==> config.mk <==
export PLATFORM = ihp-sg13g2
export DESIGN_NAME = multi_dataflow_job_sched
export DESIGN_NICKNAME = d
export VERILOG_FILES = /design/src/rtl/multi_dataflow_job_sched.sv
export SDC_FILE = /design/constraint.sdc
export NUM_CORES = 1
export LEC_CHECK = 0
export BUFFER_PORTS_ARGS = -buffer_cell sg13g2_buf_4
export CAP_MARGIN = 40
export CORE_MARGIN = 25
export CORE_UTILIZATION = 35
export CTS_BUF_LIST = sg13g2_buf_16
export DETAILED_ROUTE_END_ITERATION = 7
export SLEW_MARGIN = 10
export SYNTH_ARGS = -nofsm -noshare
export SYNTH_HDL_FRONTEND = slang
export SYNTH_SLANG_ARGS = --single-unit
==> constraint.sdc <==
create_clock -name clk_i -period 1.8 [get_ports clk_i]
set_clock_uncertainty 0.1 [all_clocks]
set_input_delay 0.45 -clock clk_i [delete_from_list [all_inputs] [get_ports clk_i]]
set_output_delay 0.45 -clock clk_i [all_outputs]
set_load 0.05 [all_outputs]
==> src/rtl/multi_dataflow_job_sched.sv <==
// Round-robin job scheduler sharing one multi_dataflow HWPE between N_CORES cores,
// with a per-job watchdog that aborts and clears the accelerator on timeout.
module multi_dataflow_job_sched #(
  parameter int N_CORES   = 2,
  parameter int TIMEOUT_W = 16,
  parameter int OWNER_W   = (N_CORES > 1) ? $clog2(N_CORES) : 1
) (
  input  logic                 clk_i,
  input  logic                 rst_i,
  input  logic [N_CORES-1:0]   req_i,
  output logic [N_CORES-1:0]   gnt_o,
  output logic [OWNER_W-1:0]   owner_o,
  output logic                 busy_o,
  output logic                 trigger_o,
  input  logic                 done_i,
  input  logic [TIMEOUT_W-1:0] timeout_i,
  output logic [N_CORES-1:0]   evt_o,
  output logic [N_CORES-1:0]   err_o,
  output logic                 clear_o
);

  typedef enum logic [2:0] {
    ST_IDLE  = 3'd0,
    ST_GRANT = 3'd1,
    ST_START = 3'd2,
    ST_RUN   = 3'd3,
    ST_DONE  = 3'd4,
    ST_ABORT = 3'd5
  } state_t;

  localparam logic [OWNER_W-1:0]   LAST_INIT = OWNER_W'(N_CORES - 1);
  localparam logic [TIMEOUT_W-1:0] CNT_MAX   = {TIMEOUT_W{1'b1}};

  state_t               state_q;
  logic [OWNER_W-1:0]   owner_q;
  logic [OWNER_W-1:0]   last_owner_q;
  logic [TIMEOUT_W-1:0] cnt_q;
  logic [TIMEOUT_W-1:0] limit_q;
  logic [N_CORES-1:0]   gnt_q;
  logic [N_CORES-1:0]   evt_q;
  logic [N_CORES-1:0]   err_q;
  logic                 busy_q;
  logic                 trigger_q;
  logic                 clear_q;

  logic                 win_valid_s;
  logic [OWNER_W-1:0]   win_idx_s;
  logic [OWNER_W-1:0]   cand_s;

  function automatic logic [N_CORES-1:0] onehot(input logic [OWNER_W-1:0] idx);
    logic [N_CORES-1:0] v;
    v      = '0;
    v[idx] = 1'b1;
    return v;
  endfunction

  // Round-robin winner: first requester after the last owner, with wrap.
  always_comb begin
    win_valid_s = 1'b0;
    win_idx_s   = '0;
    cand_s      = '0;
    for (int i = 1; i <= N_CORES; i++) begin
      cand_s = OWNER_W'((int'(last_owner_q) + i) % N_CORES);
      if (!win_valid_s && req_i[cand_s]) begin
        win_valid_s = 1'b1;
        win_idx_s   = cand_s;
      end else begin
        win_valid_s = win_valid_s;
      end
    end
  end

  // Scheduler FSM; pulse outputs are registered alongside the state they decode.
  always_ff @(posedge clk_i or posedge rst_i) begin
    if (rst_i) begin
      state_q      <= ST_IDLE;
      owner_q      <= '0;
      last_owner_q <= LAST_INIT;
      cnt_q        <= '0;
      limit_q      <= '0;
      gnt_q        <= '0;
      evt_q        <= '0;
      err_q        <= '0;
      busy_q       <= 1'b0;
      trigger_q    <= 1'b0;
      clear_q      <= 1'b0;
    end else begin
      gnt_q     <= '0;
      evt_q     <= '0;
      err_q     <= '0;
      trigger_q <= 1'b0;
      clear_q   <= 1'b0;
      case (state_q)
        ST_IDLE: begin
          if (win_valid_s) begin
            owner_q      <= win_idx_s;
            last_owner_q <= win_idx_s;
            gnt_q        <= onehot(win_idx_s);
            busy_q       <= 1'b1;
            state_q      <= ST_GRANT;
          end else begin
            busy_q  <= 1'b0;
            state_q <= ST_IDLE;
          end
        end
        ST_GRANT: begin
          limit_q   <= timeout_i;
          trigger_q <= 1'b1;
          state_q   <= ST_START;
        end
        ST_START: begin
          cnt_q   <= '0;
          state_q <= ST_RUN;
        end
        ST_RUN: begin
          // done has priority over a watchdog expiry in the same cycle
          if (done_i) begin
            evt_q   <= onehot(owner_q);
            state_q <= ST_DONE;
          end else if ((limit_q != '0) && (cnt_q == (limit_q - TIMEOUT_W'(1)))) begin
            err_q   <= onehot(owner_q);
            clear_q <= 1'b1;
            state_q <= ST_ABORT;
          end else begin
            if (cnt_q != CNT_MAX) begin
              cnt_q <= cnt_q + TIMEOUT_W'(1);
            end else begin
              cnt_q <= cnt_q;
            end
            state_q <= ST_RUN;
          end
        end
        ST_DONE, ST_ABORT: begin
          busy_q  <= 1'b0;
          state_q <= ST_IDLE;
        end
        default: begin
          busy_q  <= 1'b0;
          state_q <= ST_IDLE;
        end
      endcase
    end
  end

  assign gnt_o     = gnt_q;
  assign owner_o   = owner_q;
  assign busy_o    = busy_q;
  assign trigger_o = trigger_q;
  assign evt_o     = evt_q;
  assign err_o     = err_q;
  assign clear_o   = clear_q;

endmodule

[Word level (Yosys, flattened, before mapping)]
Cells that the tools add are included.
Storage, ports and cells
  bits in registers: 46
  bits in latches: 0
  RAM bits: 0
  ROM bits: 0
  input port bits: 21
  output and inout bits: 10
  word-level logic and storage cells: 73
  memories kept: 0
Operators by class
  add/sub/neg operators: 4
  multiply operators: 0
  divide/modulo/power cells: 0
  order comparisons: 6
  eq/ne operators: 8
  shifts and indexed selects: 0
  multiplexer cells: 33
  bitwise operators: 0
  reductions and logical operators: 11
Operators by type and width (count)
  $mux W16: 3
  $pmux W16 S2: 1
  $add A16 B1 Y16 const B: 1
  $eq A16 B16 Y1: 1
  $mux W1: 16
  $ne A16 B16 Y1 const B: 1
  $reduce_bool A16 Y1: 1
  $sub A16 B1 Y16 const B: 1
  $mux W2: 7
  $pmux W3 S4: 1
  $lt A1 B2 Y1 const B: 4
  $eq A3 B2 Y1 const B: 2
  $mux W3: 2
  $ne A2 B2 Y1 const B: 3
  $logic_and A1 B1 Y1: 4
  $reduce_and A4 Y1: 1
  $eq A3 B1 Y1 const B: 1
  $logic_not A3 Y1: 1
  $reduce_or A3 Y1: 1
  $add A1 B1 Y1 const B: 2
  $demux W1 S1: 2
  $ge A1 B1 Y1 const B: 2
  $pmux W1 S2: 1
  $reduce_and A2 Y1: 1
  2 further kinds: 2

[Logic depth before layout (Yosys ltp)]
Gate-level depths: netlist of run 1.
  word-level depth: 13
  gate-level depth with buffers: 11
  mapped depth without buffers: 8

[Worst setup path before layout of run 1]
Ideal clock, no wire load.
  path type: register to register
  start: reg limit_q[1]
  end: reg cnt_q[5]
  library setup time: 121 ps
  arrival: 1567 ps
  required time: 1579 ps
  path slack: 12 ps
  cell stages (with the launch flop): 12
  buffers on the path: 3
  period minus slack after synthesis: 1788 ps
  path through: dfrbpq_1 -> nor4_2 -> nand3_1 -> buf_4 -> nor3_2 -> mux2_2 -> and2_1 -> or4_2 -> buf_2 -> buf_4 -> a21o_1 -> nand3_1
Between the ends
  word-level cells in the longest chain between the ends: 5
  elaborated cells between the ends (all ways): 6
  classes of those cells: add/sub: 1; eq/ne: 2; reduce/logical: 3
Ends and longest elaborated chain
  start: declaration: RTL line 38  | logic [TIMEOUT_W-1:0] limit_q;
  start signal: assignment: RTL line 107  | limit_q <= timeout_i;
  $sub A16 B1 Y16: RTL line 120  | end else if ((limit_q != '0) && (cnt_q == (limit_q - TIMEOUT_W'(1)))) begin
  $eq A16 B16 Y1: RTL line 120
  $logic_and A1 B1 Y1 *: RTL line 120
  $ne A2 B2 Y1 (no source line) *
  $reduce_and A4 Y1 (no source line) *
  end signal: assignment: RTL line 126  | cnt_q <= cnt_q + TIMEOUT_W'(1);
  end signal: assignment: RTL line 128  | cnt_q <= cnt_q;
  end: declaration: RTL line 37  | logic [TIMEOUT_W-1:0] cnt_q;
Every way passes the cells marked *; elsewhere a longest branch is shown, timed or not.
A chain may end at the register's enable or synchronous reset.

[Worst setup path after layout of run 1]
  start: reg limit_q[1]
  end: reg cnt_q[14]
Same word-level chain as after synthesis.

==> flow_metrics.env, run 1 <==
export IMPL_outcome="finished with violations"
export IMPL_violations="negative setup slack"
export IMPL_initial_core_util_pct=36.37
export IMPL_ir_drop_mv=11.24
export IMPL_multi_input_area_sq_um=2627
export IMPL_io_pins=31
export IMPL_report_final_slew_viol_count=0
export IMPL_htree_levels=3
export IMPL_metal2Wirelength_um=6225
export IMPL_worstSetupPathType="reg -> reg"
export IMPL_syn_nets=343
export IMPL_drtAntennaViolNets=0
export IMPL_viasPerCell=6.321
export IMPL_fin_nets=435
export IMPL_drt_iter0_drc=137
export IMPL_timing_final_crit_period_ns=1.916
export IMPL_rows=31
export IMPL_start_kind="register"
export IMPL_setup_tns_ns=-0.9754
export IMPL_cts_tree="built"
export IMPL_final_common_cell="buf_1"
export IMPL_p_int_w=0.003466
export IMPL_vias=2617
export IMPL_hp_class="reg -> reg"
export IMPL_globalplace_congestion=0.4694
export IMPL_numClockSinks=46
export IMPL_p_per_area_nw_per_um2=772.0
export IMPL_slew_headroom_pct=86.59
export IMPL_post_route_drc_count=0
export IMPL_cap_violations=0
export IMPL_fill_cells=862
export IMPL_synth_avg_cell_area_sq_um=15.88
export IMPL_regArea_sq_um=2259
export IMPL_ys_warn_count=1
export IMPL_holdBufCountCts=0
export IMPL_grt_usage_pct=5.030
export IMPL_grt_setup_unrepaired="yes"
export IMPL_swShare_pct=29.97
export IMPL_fp_dieH_um=170.9
export IMPL_cp_end_kind="register"
export IMPL_seqPwrFrac_pct=45.1
export IMPL_grt_max_degree=9
export IMPL_seq_area_frac_synth_pct=44.06
export IMPL_fmax_ghz=0.5220
export IMPL_avgRoutedWirePerCell_um=25.10
export IMPL_coreArea_sq_um=14060
export IMPL_drt_wl_total_um=10390
export IMPL_grt_pass1_vias=2667
export IMPL_critPathRequiredTime_ns=1.71
export IMPL_ctsRootBufferMaster="buf_16"
export IMPL_fin_crit_sh_pct=106.4
export IMPL_drv_fanout=0
export IMPL_diodes=0
export IMPL_layout_common_cells="buf_1 (54), dfrbpq_1 (43), buf_4 (33)"
export IMPL_finalSetupViolations=18
export IMPL_tightest_slew_ns=0.3361
export IMPL_worst_slack_ns=-0.1156
export IMPL_p_leak_nw=512.0
export IMPL_cts_max_path_buffers=2
export IMPL_layout_drive_gt1_share_pct=17.15
export IMPL_gr_total_overflow=0
export IMPL_ys_types=34
export IMPL_fp_dieArea_sq_um=29200
export IMPL_dieWidth_um=170.9
export IMPL_ff2ff_setup_slack_ns=-0.12
export IMPL_dr_pass1_iters=4
export IMPL_switchingPower_w=0.001483
export IMPL_ys_ff_latch=46
export IMPL_io_buffers=30
export IMPL_power_share_combinational_pct=33.9
export IMPL_routed_wl_metal4_um=264
export IMPL_syn_to_final_growth_pct=25.36
export IMPL_grt_pass1_wl_um=17030
export IMPL_wl_metal3_um=3903
export IMPL_syn_instance_count=322
export IMPL_pwr_share_clk_pct=20.9
export IMPL_cts_reportedPaths_clkPinSlew_ns=0.02
export IMPL_tapCellCount=0
export IMPL_syn_area_sq_um=5115
export IMPL_hpwl_um=8087
export IMPL_antenna_found_initial=0
export IMPL_synth_flop_cell="dfrbpq_1"
export IMPL_cts_buffers=9
export IMPL_cp_arrival_ns=1.83
export IMPL_hold_viol=0
export IMPL_clk_latency_ns=0.16
export IMPL_crit_fanout=6
export IMPL_fin_util_pct=45.60
## metal layers
metal / global-route usage [%] / share of wire (%) / vias to the layer above
Metal5: 0 / 0 / -
Metal4: 0.01558 / 2.5 / 0
Metal3: 6.850 / 38 / 67
Metal2: 14.10 / 60 / 1175
Metal1: - / - / 1375
## what timing repair did
| item | 4_1_cts | 5_1_grt |
|---|---|---|
| resized for setup | 5 | 10 |
| setup endpoints to repair | 18 | 21 |
| setup buffers | 5 | 6 |
| pin swaps | 14 | 9 |
| cloned | 0 | 0 |
## stage by stage
step           hold WS, ns  setup WS [ns]  std cells  cell area (sq um)  total power (W)
6_report            0.1988        -0.1156        414               6412         0.004950
5_1_grt             0.2206        -0.2245        414               6412         0.005238
4_1_cts             0.2042       -0.04887        408               6305         0.004947
3_5_place_dp        0.1857       -0.09818        392               5828         0.003886
3_3_place_gp        0.1873       -0.06841        392               5828         0.003834
2_1_floorplan       0.1823        0.01195        322               5115         0.003359
## power groups by stage
stage	registers, W	clock network (W)	logic (W)
after global placement	0.00223	0	0.00161
after global routing	0.00228	0.00109	0.00187
after detailed placement	0.00224	0	0.00164
final	0.00223	0.00104	0.00168
after floorplan	0.00229	0	0.00106
after CTS	0.00223	0.00105	0.00166
## flip-flops by register name, summed over array words and instances, names as in the netlist
signal,flops
cnt_q,16
last_owner_q,1
busy_o,1
clear_o,1
trigger_o,1
gnt_o,2
evt_o,2
state_q,3
owner_o,1
err_o,2
limit_q,16
## area by class of cell
cell class	instances	share of cell area, %
Inverter	16	1.358
Multi-Input combinational cell	244	40.97
Timing Repair Buffer	97	15.90
Clock buffer	9	6.367
Sequential cell	46	35.23
Clock inverter	2	0.1698
## path summary, 6_finish.rpt
path                       startpoint     endpoint  cells after the start
setup / recovery           limit_q[1]    cnt_q[14]                     10
hold / removal                owner_o     evt_o[0]                      1
setup reg to reg           limit_q[1]    cnt_q[14]                     10
hold reg to reg               owner_o     evt_o[0]                      1
max in group asynchronous       rst_i  limit_q[15]                      4
min in group asynchronous       rst_i   state_q[1]                      2
## synth_stat cells, types with 3 or more instances
cell / n / area [sq um]
or2_1: 3 / 27.22
or4_1: 4 / 58.06
nor4_2: 4 / 87.09
nor2_1: 19 / 137.9
nor3_2: 4 / 65.32
nand3_1: 27 / 244.9
nand4_1: 10 / 108.9
inv_1: 16 / 87.09
dfrbpq_1: 46 / 2253
buf_1: 10 / 72.58
nor2b_1: 6 / 54.43
nand2b_1: 8 / 72.58
mux2_1: 18 / 326.6
xnor2_1: 5 / 72.58
xor2_1: 7 / 101.6
a21o_1: 7 / 88.91
nand2_1: 30 / 217.7
a21oi_1: 9 / 81.65
nor4_1: 10 / 108.9
a22oi_1: 8 / 86.79
and2_1: 9 / 81.65
nor3_1: 22 / 199.6
o21ai_1: 21 / 190.5
## cell families (layout without fill, tap and decap cells)
family                    count (synthesis)  in the layout  synth area share [%]
and+or+nand+nor                         166            166                 31.36
AOI/OAI and AO/OA                        46             46                 9.040
DFF                                      46             46                 44.06
buffers and inverters                    32            124                 4.967
muxes                                    20             20                 7.166
xor gates and xnor gates                 12             12                 3.406
## critical path, stage by stage, from the launching register on
cell and delay [ns]:
dfrbpq_2 0.18, buf_1 0.07, or4_2 0.26, nor4_2 0.16, mux2_1 0.20, a22oi_1 0.11, nand2b_1 0.11, or4_2 0.16
buf_8 0.09, nand4_1 0.12, a221oi_1 0.19
(Power assumes the default switching activity.)
==> run 2, diff against run 1 <==
==> constraint.sdc (replaced) <==
create_clock -name clk_i -period 2.46 [get_ports clk_i]
set_clock_uncertainty 0.1 [all_clocks]
set_input_delay 0.615 -clock clk_i [delete_from_list [all_inputs] [get_ports clk_i]]
set_output_delay 0.615 -clock clk_i [all_outputs]
set_load 0.05 [all_outputs]
==> flow_metrics.env, run 2 (synthesis results as in run 1) <==
export IMPL_outcome="completed"
export IMPL_layout_drive_gt1_share_pct=14.13
export IMPL_drtAntennaViolNets=0
export IMPL_ir_drop_mv=5.218
export IMPL_r2r_end="cnt_q[0]"
export IMPL_r2r_cells=10
export IMPL_diodes=0
export IMPL_pwr_share_clk_pct=21.5
export IMPL_start_kind="register"
export IMPL_clk_latency_ns=0.16
export IMPL_p_per_area_nw_per_um2=588.2
export IMPL_rows=31
export IMPL_crit_fanout=8
export IMPL_grt_pass1_vias=2510
export IMPL_viasPerCell=6.547
export IMPL_hpwl_um=7640
export IMPL_grt_usage_pct=4.859
export IMPL_holdBufCountCts=0
export IMPL_reg2reg_from="limit_q[0]"
export IMPL_avgRoutedWirePerCell_um=26.29
export IMPL_fin_nets=396
export IMPL_cts_max_path_buffers=2
export IMPL_cts_buffers=9
export IMPL_critPathRequiredTime_ns=2.40
export IMPL_gr_total_overflow=0
export IMPL_dr_pass1_iters=4
export IMPL_drt_iter0_drc=143
export IMPL_fp_dieH_um=170.9
export IMPL_p_leak_nw=537.8
export IMPL_top_regs="cnt_q x16, limit_q x16, state_q x3"
export IMPL_vias=2455
export IMPL_initial_core_util_pct=36.37
export IMPL_grt_max_degree=9
export IMPL_grt_setup_unrepaired="no"
export IMPL_dieWidth_um=170.9
export IMPL_holdPathStages=1
export IMPL_tightest_slew_ns=0.3506
export IMPL_fill_cells=862
export IMPL_hold_end="evt_o[0]"
export IMPL_grt_pass1_wl_um=16260
export IMPL_io_buffers=30
export IMPL_layout_common_cells="dfrbpq_1 (46), nand2_1 (30), buf_4 (30)"
export IMPL_finalSetupViolations=0
export IMPL_regArea_sq_um=2253
export IMPL_setup_tns_ns=0
export IMPL_ctsRootBufferMaster="buf_16"
export IMPL_cts_resized=0
export IMPL_fmax_ghz=0.4705
export IMPL_htree_levels=3
export IMPL_antenna_found_initial=0
export IMPL_power_share_combinational_pct=30.8
export IMPL_hold_viol=0
export IMPL_fin_crit_sh_pct=86.40
export IMPL_hp_class="reg -> reg"
export IMPL_post_route_drc_count=0
export IMPL_globalplace_congestion=0.4666
export IMPL_seqPwrFrac_pct=47.8
export IMPL_swShare_pct=29.73
export IMPL_drv_fanout=0
export IMPL_fp_dieArea_sq_um=29200
export IMPL_multi_input_area_sq_um=2607
export IMPL_cp_arrival_ns=2.06
export IMPL_cap_violations=0
export IMPL_worstSetupPathType="reg -> reg"
export IMPL_cts_setup_buffers=0
export IMPL_numClockSinks=46
export IMPL_io_pins=31
export IMPL_ff2ff_setup_slack_ns=0.33
export IMPL_placed_area_sq_um=5588
export IMPL_final_area_sq_um=6007
export IMPL_p_int_w=0.002482
export IMPL_switchingPower_w=0.001051
export IMPL_tapCellCount=0
export IMPL_coreArea_sq_um=14060
export IMPL_report_final_slew_viol_count=0
export IMPL_syn_to_final_growth_pct=17.45
export IMPL_hold_path_startpoint="owner_o"
export IMPL_cts_tree="built"
export IMPL_slew_headroom_pct=86.02
export IMPL_final_common_cell="dfrbpq_1"
export IMPL_drt_wl_total_um=9860
export IMPL_cts_reportedPaths_clkPinSlew_ns=0.02
export IMPL_timing_final_crit_period_ns=2.125
export IMPL_cp_end_kind="register"
==> run 2: critical path, cell delays in order, from the launching register on <==
cell and delay [ns]:
dfrbpq_1 0.24, nor4_2 0.20, nand3_1 0.21, buf_1 0.17, nor4_1 0.20, nand3b_1 0.12, a22oi_1 0.10, nor4_2 0.32
buf_1 0.20, o21ai_1 0.09, nand3_1 0.05
==> run 2: layout make-up <==
| class | instances | share of cell area (%) |
|---|---|---|
| clock buffer | 9 | 6.796 |
| timing repair buffer | 58 | 10.66 |
| clock inverter | 2 | 0.1812 |
| multi-input combinational | 244 | 43.40 |
| inverter | 16 | 1.450 |
| sequential | 46 | 37.51 |
==> run 2: through the flow <==
step / utilization (%) / total power, W / hold WS [ns] / setup WS, ns / std cells
2_1_floorplan: - / 0.002458 / 0.1823 / 0.6719 / 322
3_3_place_gp: 39.74 / 0.002751 / 0.1894 / 0.4023 / 364
6_report: 42.72 / 0.003533 / 0.2058 / 0.3346 / 375
3_5_place_dp: 39.74 / 0.002779 / 0.2033 / 0.3698 / 364
5_1_grt: 42.72 / 0.003754 / 0.2248 / 0.1391 / 375
4_1_cts: 42.72 / 0.003560 / 0.2079 / 0.3576 / 375
==> run 2: how the worst max path moves through the flow <==
stage / start / endpoint / slack [ns] / cells after the start
finish: limit_q[0] / cnt_q[0] / 0.33 / 10
global placement: cnt_q[1] / cnt_q[4] / 0.40 / 8
floorplan: limit_q[1] / cnt_q[5] / 0.67 / 11
global route: limit_q[1] / cnt_q[1] / 0.14 / 10
detailed placement: limit_q[0] / cnt_q[1] / 0.37 / 10
CTS: limit_q[0] / cnt_q[1] / 0.36 / 10
==> run 2: per-layer routing <==
metal   vias to the layer above  track usage [%]  part of all wire (%)  wire length, um
Metal1                     1299                -                     -                -
Metal2                     1106            13.15                    56             5542
Metal3                       50            6.995                    41             4038
Metal4                        0                0                   2.8              279
Metal5                        -                0                     0                0
==> run 2: power groups by stage <==
| stage | sequential [W] | clock [W] | combinational, W |
|---|---|---|---|
| 6_report | 0.00169 | 0.000758 | 0.00109 |
| 5_1_grt | 0.00173 | 0.000802 | 0.00122 |
| 4_1_cts | 0.00169 | 0.000776 | 0.00109 |
| 3_5_place_dp | 0.00170 | 0 | 0.00108 |
| 3_3_place_gp | 0.00168 | 0 | 0.00107 |
| 2_1_floorplan | 0.00168 | 0 | 0.000779 |
==> run 3, diff against run 2 <==
--- a/config.mk
+++ b/config.mk
@@ -11,6 +11,7 @@
 export CORE_UTILIZATION = 35
 export CTS_BUF_LIST = sg13g2_buf_16
 export DETAILED_ROUTE_END_ITERATION = 7
+export RECOVER_POWER = 25
 export SLEW_MARGIN = 10
 export SYNTH_ARGS = -nofsm -noshare
 export SYNTH_HDL_FRONTEND = slang
==> flow_metrics.env, run 3 (synthesis results as in run 1) <==
export IMPL_fin_crit_sh_pct=86.47
export IMPL_fin_nets=396
export IMPL_p_leak_nw=537.6
export IMPL_r2r_cells=10
export IMPL_outcome="completed"
export IMPL_diodes=0
export IMPL_drt_iter0_drc=143
export IMPL_syn_to_final_growth_pct=17.42
export IMPL_tapCellCount=0
export IMPL_critPathLaunch="limit_q[0]"
export IMPL_report_final_slew_viol_count=0
export IMPL_wl_metal3_um=4043
export IMPL_final_common_cell="dfrbpq_1"
export IMPL_io_buffers=30
export IMPL_cts_buffers=9
export IMPL_swShare_pct=29.75
export IMPL_critPathRequiredTime_ns=2.40
export IMPL_seqPwrFrac_pct=47.8
export IMPL_dr_pass1_iters=4
export IMPL_grt_usage_pct=4.859
export IMPL_grt_pass1_wl_um=16260
export IMPL_drv_fanout=0
export IMPL_slew_headroom_pct=86.02
export IMPL_ir_drop_mv=5.223
export IMPL_cts_reportedPaths_clkPinSlew_ns=0.02
export IMPL_numClockSinks=46
export IMPL_cts_resized=0
export IMPL_endpoint="cnt_q[0]"
export IMPL_pwr_share_clk_pct=21.5
export IMPL_post_route_drc_count=0
export IMPL_tightest_slew_ns=0.3504
export IMPL_fp_dieH_um=170.9
export IMPL_finalNonFillerCells=375
export IMPL_fp_dieArea_sq_um=29200
export IMPL_power_share_combinational_pct=30.7
export IMPL_vias=2457
export IMPL_cp_slowest_cell="nor4_2"
export IMPL_switchingPower_w=0.001051
export IMPL_hpwl_um=7640
export IMPL_viasPerCell=6.552
export IMPL_grt_pass1_vias=2510
export IMPL_routed_wl_metal4_um=265
export IMPL_worstSetupPathType="reg -> reg"
export IMPL_cap_violations=0
export IMPL_final_area_sq_um=6006
export IMPL_cp_end_kind="register"
export IMPL_cp_arrival_ns=2.07
export IMPL_reg2reg_from="limit_q[0]"
export IMPL_hp_class="reg -> reg"
export IMPL_layout_common_cells="dfrbpq_1 (46), nand2_1 (30), buf_4 (29)"
export IMPL_gr_total_overflow=0
export IMPL_coreArea_sq_um=14060
export IMPL_clk_latency_ns=0.16
export IMPL_p_per_area_nw_per_um2=588.4
export IMPL_layout_drive_gt1_share_pct=13.60
export IMPL_initial_core_util_pct=36.37
export IMPL_cts_setup_buffers=0
export IMPL_drt_wl_total_um=9870
export IMPL_dieWidth_um=170.9
export IMPL_drtAntennaViolNets=0
export IMPL_p_int_w=0.002482
export IMPL_antenna_found_initial=0
export IMPL_setup_tns_ns=0
export IMPL_crit_chain="nor4_2 > nand3_1 > buf_1 > nor4_1 > nand3b_1 > a22oi_1 > nor4_2 > buf_1 > o21ai_1 > nand3_1"
export IMPL_fill_cells=863
export IMPL_crit_fanout=8
export IMPL_cts_tree="built"
export IMPL_metal2Wirelength_um=5561
export IMPL_hold_viol=0
export IMPL_grt_max_degree=9
export IMPL_top_regs="cnt_q x16, limit_q x16, state_q x3"
export IMPL_globalplace_congestion=0.4666
export IMPL_ff2ff_setup_slack_ns=0.33
export IMPL_holdBufCountCts=0
export IMPL_dp_cells=364
export IMPL_finalSetupViolations=0
export IMPL_fin_util_pct=42.71
export IMPL_worst_path_largest_cell_delay_ns=0.32
export IMPL_ctsRootBufferMaster="buf_16"
export IMPL_timing_final_crit_period_ns=2.127
export IMPL_placed_area_sq_um=5588
export IMPL_rows=31
export IMPL_io_pins=31
export IMPL_avgRoutedWirePerCell_um=26.32
export IMPL_r2r_end="cnt_q[0]"
export IMPL_htree_levels=3
export IMPL_cts_max_path_buffers=2
export IMPL_start_kind="register"
export IMPL_fmax_ghz=0.4701
export IMPL_grt_setup_unrepaired="no"
-- run 3: worst min path at each step --
stage | startpoint | endpoint | slack [ns] | depth (start not counted)
2_1_floorplan | last_owner_q | last_owner_q | 0.18 | 1
3_3_place_gp | owner_o | evt_o[0] | 0.19 | 1
6_report | owner_o | evt_o[0] | 0.21 | 1
3_5_place_dp | owner_o | evt_o[0] | 0.20 | 1
4_1_cts | owner_o | evt_o[0] | 0.21 | 1
5_1_grt | owner_o | err_o[1] | 0.22 | 1
-- run 3: worst max-delay path, delay by kind of cell (launching register included) --
family / cells / cell delay [ns]
and+or+nand+nor: 6 / 1.10
buffers and inverters: 2 / 0.37
DFF: 1 / 0.24
AOI/OAI and AO/OA: 2 / 0.19
-- run 3: layout make-up --
type	instances	area, sq um	area share [%]
Multi-Input combinational cell	244	2607	43.41
Clock buffer	9	408.2	6.798
Timing Repair Buffer	58	638.7	10.63
Sequential cell	46	2253	37.52
Clock inverter	2	10.89	0.1813
Inverter	16	87.09	1.450
-- run 3: per-layer routing --
| layer | track usage [%] | vias to the layer above | share of wire [%] |
|---|---|---|---|
| Metal1 | - | 1299 | - |
| Metal2 | 13.15 | 1114 | 56 |
| Metal3 | 6.995 | 44 | 41 |
| Metal4 | 0 | 0 | 2.7 |
| Metal5 | 0 | - | 0 |
-- run 3: per-stage QoR --
step	hold WS [ns]	total power (W)	setup WS, ns
final	0.2064	0.003534	0.3328
after global routing	0.2248	0.003753	0.1391
after CTS	0.2079	0.003560	0.3576
after detailed placement	0.2033	0.002779	0.3698
after global placement	0.1894	0.002751	0.4023
after floorplan	0.1823	0.002458	0.6719
-- run 3: power groups by stage --
| stage | combinational [W] | sequential, W | clock, W |
|---|---|---|---|
| final | 0.00109 | 0.00169 | 0.000758 |
| after floorplan | 0.000779 | 0.00168 | 0 |
| after detailed placement | 0.00108 | 0.00170 | 0 |
| after CTS | 0.00109 | 0.00169 | 0.000776 |
| after global placement | 0.00107 | 0.00168 | 0 |
| after global routing | 0.00122 | 0.00173 | 0.000802 |
